==> src/rtl/reg_file_if.sv <==
// Register-file port bundle: one byte-masked write port, two registered read ports.
// The master side is the datapath (decode/writeback); the slave side is the storage.
interface reg_file_if #(
    parameter int WIDTH  = 32,
    parameter int ADDR_W = 5
);
    logic                  regWr;
    logic [ADDR_W-1:0]     wrAddr;
    logic [WIDTH/8-1:0]    byteEn;
    logic [WIDTH-1:0]      dataIn;
    logic                  rdEnA;
    logic                  rdEnB;
    logic [ADDR_W-1:0]     rdAddrA;
    logic [ADDR_W-1:0]     rdAddrB;
    logic [WIDTH-1:0]      dataOutA;
    logic [WIDTH-1:0]      dataOutB;
    logic                  wrErr;

    modport master (
        output regWr, wrAddr, byteEn, dataIn, rdEnA, rdEnB, rdAddrA, rdAddrB,
        input  dataOutA, dataOutB, wrErr
    );

    modport slave (
        input  regWr, wrAddr, byteEn, dataIn, rdEnA, rdEnB, rdAddrA, rdAddrB,
        output dataOutA, dataOutB, wrErr
    );
endinterface

==> src/rtl/reg_file.sv <==
// DEPTH x WIDTH register file with byte-enabled write, two registered read ports
// and write-through forwarding; optional hardwired-zero word 0.
module reg_file #(
    parameter int WIDTH    = 32,
    parameter int DEPTH    = 32,
    parameter int ADDR_W   = 5,
    parameter int ZERO_REG = 1
) (
    input logic        clk,
    input logic        rst_n,
    reg_file_if.slave  bus
);
    localparam int NB = WIDTH / 8;

    logic [WIDTH-1:0] mem [DEPTH];
    logic [WIDTH-1:0] oldWord;
    logic [WIDTH-1:0] wrMerged;
    logic [WIDTH-1:0] nextA;
    logic [WIDTH-1:0] nextB;
    logic [WIDTH-1:0] outA;
    logic [WIDTH-1:0] outB;
    logic             err;
    logic             wrInRange;
    logic             wrOk;
    logic             okA;
    logic             okB;

    function automatic logic inRange(input logic [ADDR_W-1:0] a);
        return {{(32-ADDR_W){1'b0}}, a} < 32'(DEPTH);
    endfunction

    function automatic logic isZeroReg(input logic [ADDR_W-1:0] a);
        return (ZERO_REG != 0) && (a == '0);
    endfunction

    assign wrInRange = inRange(bus.wrAddr);
    assign wrOk      = bus.regWr && wrInRange && !isZeroReg(bus.wrAddr);
    assign okA       = inRange(bus.rdAddrA) && !isZeroReg(bus.rdAddrA);
    assign okB       = inRange(bus.rdAddrB) && !isZeroReg(bus.rdAddrB);

    always_comb begin
        oldWord = '0;
        if (wrInRange) oldWord = mem[bus.wrAddr];
    end

    // Post-write value: used both for storage and for same-edge forwarding.
    for (genvar k = 0; k < NB; k++) begin : g_byte
        assign wrMerged[8*k +: 8] = bus.byteEn[k] ? bus.dataIn[8*k +: 8] : oldWord[8*k +: 8];
    end

    always_comb begin
        nextA = '0;
        if (okA) nextA = (wrOk && bus.rdAddrA == bus.wrAddr) ? wrMerged : mem[bus.rdAddrA];
    end

    always_comb begin
        nextB = '0;
        if (okB) nextB = (wrOk && bus.rdAddrB == bus.wrAddr) ? wrMerged : mem[bus.rdAddrB];
    end

    always_ff @(posedge clk) begin
        if (!rst_n) begin
            for (int i = 0; i < DEPTH; i++) mem[i] <= '0;
            outA <= '0;
            outB <= '0;
            err  <= 1'b0;
        end else begin
            if (wrOk)      mem[bus.wrAddr] <= wrMerged;
            if (bus.rdEnA) outA <= nextA;
            if (bus.rdEnB) outB <= nextB;
            // Zero-register writes are dropped silently; only out-of-range ones flag.
            err <= bus.regWr && !wrInRange;
        end
    end

    assign bus.dataOutA = outA;
    assign bus.dataOutB = outB;
    assign bus.wrErr    = err;
endmodule

==> src/flat_wrapper.sv <==
// flat-port wrapper written by rule: the top's interface ports become plain ports
module reg_file_flat 
#(
    parameter int WIDTH    = 32,
    parameter int DEPTH    = 32,
    parameter int ADDR_W   = 5,
    parameter int ZERO_REG = 1
)
  (clk, rst_n, bus_regWr, bus_wrAddr, bus_byteEn, bus_dataIn, bus_rdEnA, bus_rdEnB, bus_rdAddrA, bus_rdAddrB, bus_dataOutA, bus_dataOutB, bus_wrErr);
  reg_file_if #(.WIDTH(WIDTH), .ADDR_W(ADDR_W)) bus_i ();
  input logic clk;
  input logic rst_n;
  input wire logic [$bits(bus_i.regWr)-1:0] bus_regWr;
  input wire logic [$bits(bus_i.wrAddr)-1:0] bus_wrAddr;
  input wire logic [$bits(bus_i.byteEn)-1:0] bus_byteEn;
  input wire logic [$bits(bus_i.dataIn)-1:0] bus_dataIn;
  input wire logic [$bits(bus_i.rdEnA)-1:0] bus_rdEnA;
  input wire logic [$bits(bus_i.rdEnB)-1:0] bus_rdEnB;
  input wire logic [$bits(bus_i.rdAddrA)-1:0] bus_rdAddrA;
  input wire logic [$bits(bus_i.rdAddrB)-1:0] bus_rdAddrB;
  output wire logic [$bits(bus_i.dataOutA)-1:0] bus_dataOutA;
  output wire logic [$bits(bus_i.dataOutB)-1:0] bus_dataOutB;
  output wire logic [$bits(bus_i.wrErr)-1:0] bus_wrErr;
  assign bus_i.regWr = bus_regWr;
  assign bus_i.wrAddr = bus_wrAddr;
  assign bus_i.byteEn = bus_byteEn;
  assign bus_i.dataIn = bus_dataIn;
  assign bus_i.rdEnA = bus_rdEnA;
  assign bus_i.rdEnB = bus_rdEnB;
  assign bus_i.rdAddrA = bus_rdAddrA;
  assign bus_i.rdAddrB = bus_rdAddrB;
  assign bus_dataOutA = bus_i.dataOutA;
  assign bus_dataOutB = bus_i.dataOutB;
  assign bus_wrErr = bus_i.wrErr;
  reg_file #(.WIDTH(WIDTH), .DEPTH(DEPTH), .ADDR_W(ADDR_W), .ZERO_REG(ZERO_REG)) u_core (.clk(clk), .rst_n(rst_n), .bus(bus_i));
endmodule
==> config.mk <==
export PLATFORM = ihp-sg13g2
export DESIGN_NAME = reg_file_flat
export DESIGN_NICKNAME = d
export VERILOG_FILES = /design/src/rtl/reg_file_if.sv /design/src/rtl/reg_file.sv /design/src/flat_wrapper.sv
export SDC_FILE = /design/constraint.sdc
export NUM_CORES = 2
export LEC_CHECK = 0
export BUFFER_PORTS_ARGS = -buffer_cell sg13g2_buf_2
export CAP_MARGIN = 5
export CORE_MARGIN = 20
export CORE_UTILIZATION = 60
export CTS_BUF_LIST = sg13g2_buf_2 sg13g2_buf_4 sg13g2_buf_8
export DETAILED_ROUTE_END_ITERATION = 7
export MAX_ROUTING_LAYER = Metal4
export PLACE_DENSITY_LB_ADDON = 0.15
export SETUP_SLACK_MARGIN = 0.5
export SLEW_MARGIN = 20
export SYNTH_ARGS = -nofsm -noshare
export SYNTH_HDL_FRONTEND = slang
export SYNTH_SLANG_ARGS = --single-unit
export TNS_END_PERCENT = 10
==> constraint.sdc <==
create_clock -name clk -period 1.9 [get_ports clk]
set_input_delay 0.095 -clock clk [delete_from_list [all_inputs] [get_ports clk]]
set_output_delay 0.095 -clock clk [all_outputs]
set_load 0.01 [all_outputs]
# Word-level counts from Yosys, hierarchy flattened
# Memories as Yosys holds them, arrays and structs flattened.
# Index checks and enable logic that the tools add are counted.
classes:
  reduce_logical: 8
  eq_ne: 2
  muxes: 15
op_table:
  columns: ["cell", "count"]
  rows:
  - ["$mux 32", 5]
  - ["$mux 8", 4]
  - ["$reduce_or 32->1", 1]
  - ["$logic_not 5->1", 3]
  - ["$eq 5x5->1", 2]
  - ["$mux 1", 5]
  - ["$mux 5", 1]
  - ["$logic_and 1x1->1", 3]
  - ["$logic_not 1->1", 1]
word_totals:
  elab_cells: 28
  ramBits: 1024
  input_bits: 56
  reg_bits: 64
  n_memories: 1
memory_table:
  columns: ["memory", "depth", "word_bits", "read_ports", "rd_clocked_by_memory_dff", "write_ports", "line_no", "source"]
  rows:
  - ["u_core.mem", 32, 32, 3, 0, 32, "reg_file.sv:15", "logic [WIDTH-1:0] mem [DEPTH];"]

# Longest topological paths before layout
logic_depth:
  depth_word: 8
  mapped_depth: 13
  mapped_depth_nobuf: 7

# Worst setup path before layout
# OpenSTA, ideal clock, no wires.
synth_timing:
  path_kind: "input to register"
  startpoint: "in bus_rdAddrA[0]"
  endpoint: "reg u_core.outA[10] (netlist: u_core.bus.dataOutA[10])"
  stages: 8
  arrival_ps: 1318
  setup_slack_ps: 463
  t_required_ps: 1781
  cell_sequence: "buf_2 buf_4 buf_4 buf_2 mux4_1 mux4_1 mux2_1 a21o_1"
synth_between:
  elab_chain_cells: 4
synth_lines:
  columns: ["item", "line_no", "source"]
  rows:
  - ["start, declared", "flat_wrapper.sv:19", "input wire logic [$bits(bus_i.rdAddrA)-1:0] bus_rdAddrA;"]
  - ["branches (longest 3 deep; another with $mem_v2 32x32)", null, null]
  - ["$mux 32 (*)", "reg_file.sv:53", "if (okA) nextA = (wrOk && bus.rdAddrA == bus.wrAddr) ? wrMerged : mem[bus.rdAddrA];"]
  - ["end signal, assigned", "reg_file.sv:69", "if (bus.rdEnA) outA <= nextA;"]
  - ["end, declared", "reg_file.sv:20", "logic [WIDTH-1:0] outA;"]
# Mark *: on every way between the ends.
# A chain may end at the register's enable or synchronous reset.

==> impl_metrics.py <==
metrics = {
    "sta": {
        "final.setup_skew_ps": 21.6,
        "setup_slack_ps": 342,
        "min_period_over_period": 0.820,
        "rsz0062_at_grt": "yes",
        "timing_hold_violations_final": 0,
        "final-setup-viol-count": 0,
        "holdWs_ps": 64.0,
        "slew_viol_final": 0,
        "tns_ps": 0,
        "relSlewSlack": 0.821,
        "worst_pin_slew_ps": 449,
        "period_needed_ps": 1560,
        "fanout_violations": 2,
        "maxClockFrequency_mhz": 642,
    },
    "global_route": {
        "grt.overflow.total": 0,
        "antenna_found_initial": 3,
        "grtUsageTotal": 0.267,
        "grt_max_degree": 17,
        "grt_pass1_vias": 58600,
        "grt_pass1_wl_mm": 526,
    },
    "power_and_ir_drop": {
        "powerDensity_nw_per_um2": 343,
        "peakVddDrop_mv": 10.1,
        "power_mw": 49.4,
        "p_leak_nw": 4560,
    },
    "floorplan": {
        "die_width_um": 491,
        "fp.coreArea_um2": 201000,
        "start_util": 0.608,
        "rows": 118,
        "ios": 121,
        "num_tap_cells": 0,
        "fp.dieH_um": 491,
        "die_area_um2": 242000,
    },
    "drt": {
        "first_pass_iters": 6,
        "drt_iter0_drc": 6856,
        "drc": 0,
        "viasPerCell": 7.73,
        "routedWlPerCell_um": 46.2,
        "wl_mm": 379,
        "antenna_left": 0,
        "num_vias": 63400,
    },
    "critical_path": {
        "critical_path_class": "primary input to flip-flop",
        "required_ps": 2260,
        "critPathCaptureType": "flip-flop",
        "startpoint_type": "primary input",
        "cp_max_fo": 8,
        "critical_path_arrival_ps": 1910,
    },
    "placed_design": {
        "postPlaceCellArea_um2": 138000,
        "dp_cells": 7931,
        "place_ws_ps": -257,
        "portBuffers": 119,
        "gp_congestion": 0.741,
        "hpwl_mm": 296,
    },
    "clock_tree": {
        "clockRootBuffer": "buf_8",
        "worstSkewPairLatency_ps": 500,
        "cts_tree": "done",
        "cts.sinks": 1056,
        "cts_max_path_buffers": 4,
        "numCtsBuffers": 181,
        "path_clk_slew_ps": 30,
        "htreeDepth": 5,
    },
    "finish": {
        "multi_input_area_um2": 60000,
        "fillers": 8764,
        "fin_nets": 8257,
        "syn_to_final_growth_pct": 17.6,
        "drive_gt1_frac": 0.153,
        "finish.instance_area_um2": 144000,
        "regArea_um2": 51900,
        "fin_util": 0.715,
        "fin_cells": 8208,
    },
    "hold_path": {
        "hold_path.class": "primary input to flip-flop",
    },
    "logic_synthesis": {
        "ys.flop_type": "dfrbpq_1",
        "synth_cells": 6129,
        "ys_types": 36,
        "syn_area_um2": 122000,
        "synth.avg_cell_area_um2": 20.0,
        "ys_ff_latch": 1056,
        "yosysSeqAreaShare": 0.423,
        "yosys_warnings": 1,
    },
    "outcome": {
        "status": "finished, violations left",
        "violations": "fanout limit",
    },
    "flow_run": {
        "max_cap_viol_count": 0,
    },
}
-- worst max-delay path: stages --
cell and delay [ps]:
buf_2 170, buf_2 210, nand2b_1 100, buf_2 150, nor2_1 190, buf_1 260
nand2_1 230, buf_2 250, buf_2 140, nand3_1 60, o21ai_1 60
-- synthesized netlist by cell type (6+ instances only) --
cell,instances,share of area
o21ai_1,1208,0.090
nand3_1,1065,0.079
dfrbpq_1,1056,0.42
mux4_1,615,0.19
buf_4,355,0.042
mux2_1,345,0.051
buf_1,244,0.014
a22oi_1,164,0.015
buf_2,150,0.011
nand2_1,133,0.0079
nand2b_1,121,0.0090
nor2_1,112,0.0066
a221oi_1,111,0.013
a21oi_1,86,0.0064
buf_8,80,0.015
nor2b_1,66,0.0049
nor3_1,36,0.0027
inv_1,30,0.0013
and2_1,27,0.0020
nand4_1,26,0.0023
nor4_1,16,0.0014
or2_1,14,0.0010
a21o_1,11,0.0011
or4_1,11,0.0013
and4_1,9,0.0011
and3_1,6,0.00062
buf_16,6,0.0022
or3_1,6,0.00062
xnor2_1,6,0.00071
-- where the power goes --
group | total [mW] | internal [mW] | switching, mW
clock | 13.3 | 7.19 | 6.08
sequential | 30.4 | 30.3 | 0.134
combinational | 5.65 | 2.74 | 2.90
-- registers in the layout, summed over array words and instances (netlist names) --
register,cells
u_core.mem,992
u_core.bus.dataOutB,32
u_core.bus.dataOutA,32
-- final timing paths --
check / startpoint / end / slack (ps) / depth (start not counted)
setup reg to reg: u_core.mem[20][21]$_SDFFCE_PN0P_ / u_core.mem[31][21]$_SDFFCE_PN0P_ / 410 / 9
setup / recovery: bus_wrAddr[3] / u_core.mem[15][6]$_SDFFCE_PN0P_ / 340 / 11
hold reg to reg: u_core.mem[26][29]$_SDFFCE_PN0P_ / u_core.mem[26][29]$_SDFFCE_PN0P_ / 310 / 2
hold / removal: bus_dataIn[3] / u_core.mem[31][3]$_SDFFCE_PN0P_ / 60 / 4
-- layer usage --
metal / wire length [µm] / up-vias / track usage
Metal1: - / 28000 / -
Metal2: 166000 / 30700 / 0.455
Metal3: 172000 / 4716 / 0.316
Metal4: 41200 / 0 / 0.0196
Metal5: 0 / - / -
-- placed cells by master, fill, tap and decap left out, types with 3 or more instances in the layout --
| cell | Yosys | final |
|---|---|---|
| mux4_1 | 615 | 615 |
| buf_8 | 80 | 436 |
| inv_2 | 1 | 3 |
| nor2b_1 | 66 | 64 |
| a22oi_1 | 164 | 164 |
| nand2b_1 | 121 | 121 |
| nor2_2 | 1 | 3 |
| nand3b_1 | 5 | 5 |
| and4_1 | 9 | 9 |
| buf_16 | 6 | 21 |
| dfrbpq_2 | 0 | 95 |
| tiehi | 1 | 1056 |
| nor4_1 | 16 | 13 |
| and2_1 | 27 | 27 |
| nor4_2 | 1 | 4 |
| a21oi_1 | 86 | 83 |
| a21o_1 | 11 | 11 |
| mux2_1 | 345 | 343 |
| buf_4 | 355 | 240 |
| nand3_1 | 1065 | 1065 |
| or3_1 | 6 | 6 |
| dlygate4sd3_1 | 0 | 18 |
| nand4_1 | 26 | 26 |
| or2_1 | 14 | 14 |
| and3_1 | 6 | 6 |
| nand2_2 | 0 | 3 |
| xnor2_1 | 6 | 6 |
| xor2_1 | 4 | 4 |
| inv_1 | 30 | 28 |
| buf_2 | 150 | 440 |
| a21oi_2 | 0 | 3 |
| nor3_1 | 36 | 35 |
| dfrbpq_1 | 1056 | 961 |
| buf_1 | 244 | 699 |
| o21ai_1 | 1208 | 1208 |
| antennanp | 0 | 5 |
| a221oi_1 | 111 | 111 |
| nand2_1 | 133 | 130 |
| or4_1 | 11 | 11 |
| nor2_1 | 112 | 110 |
-- kinds of logic after synthesis --
group / share of synthesized area
and+or+nand+nor: 0.121
AOI/OAI and AO/OA: 0.125
DFF: 0.423
muxes: 0.243
buffers and inverters: 0.0868
xor gates and xnor gates: 0.00119
other: 0.000119
-- what timing repair did --
item	in CTS	in global routing
hold buffers	18	0
pin swaps	8	68
gates resized for setup	50	125
hold endpoints to repair	48	0
setup endpoints to repair	263	867
setup buffers	10	59
-- final cells by class --
| class | instances | area share |
|---|---|---|
| Multi-Input combinational cell | 4205 | 0.417 |
| Sequential cell | 1056 | 0.361 |
| Timing Repair Buffer | 1669 | 0.137 |
| Tie cell | 1057 | 0.0533 |
| Clock buffer | 185 | 0.0303 |
| Inverter | 31 | 0.00121 |
| Antenna cell | 5 | 0.000189 |
(Power assumes the default switching activity.)
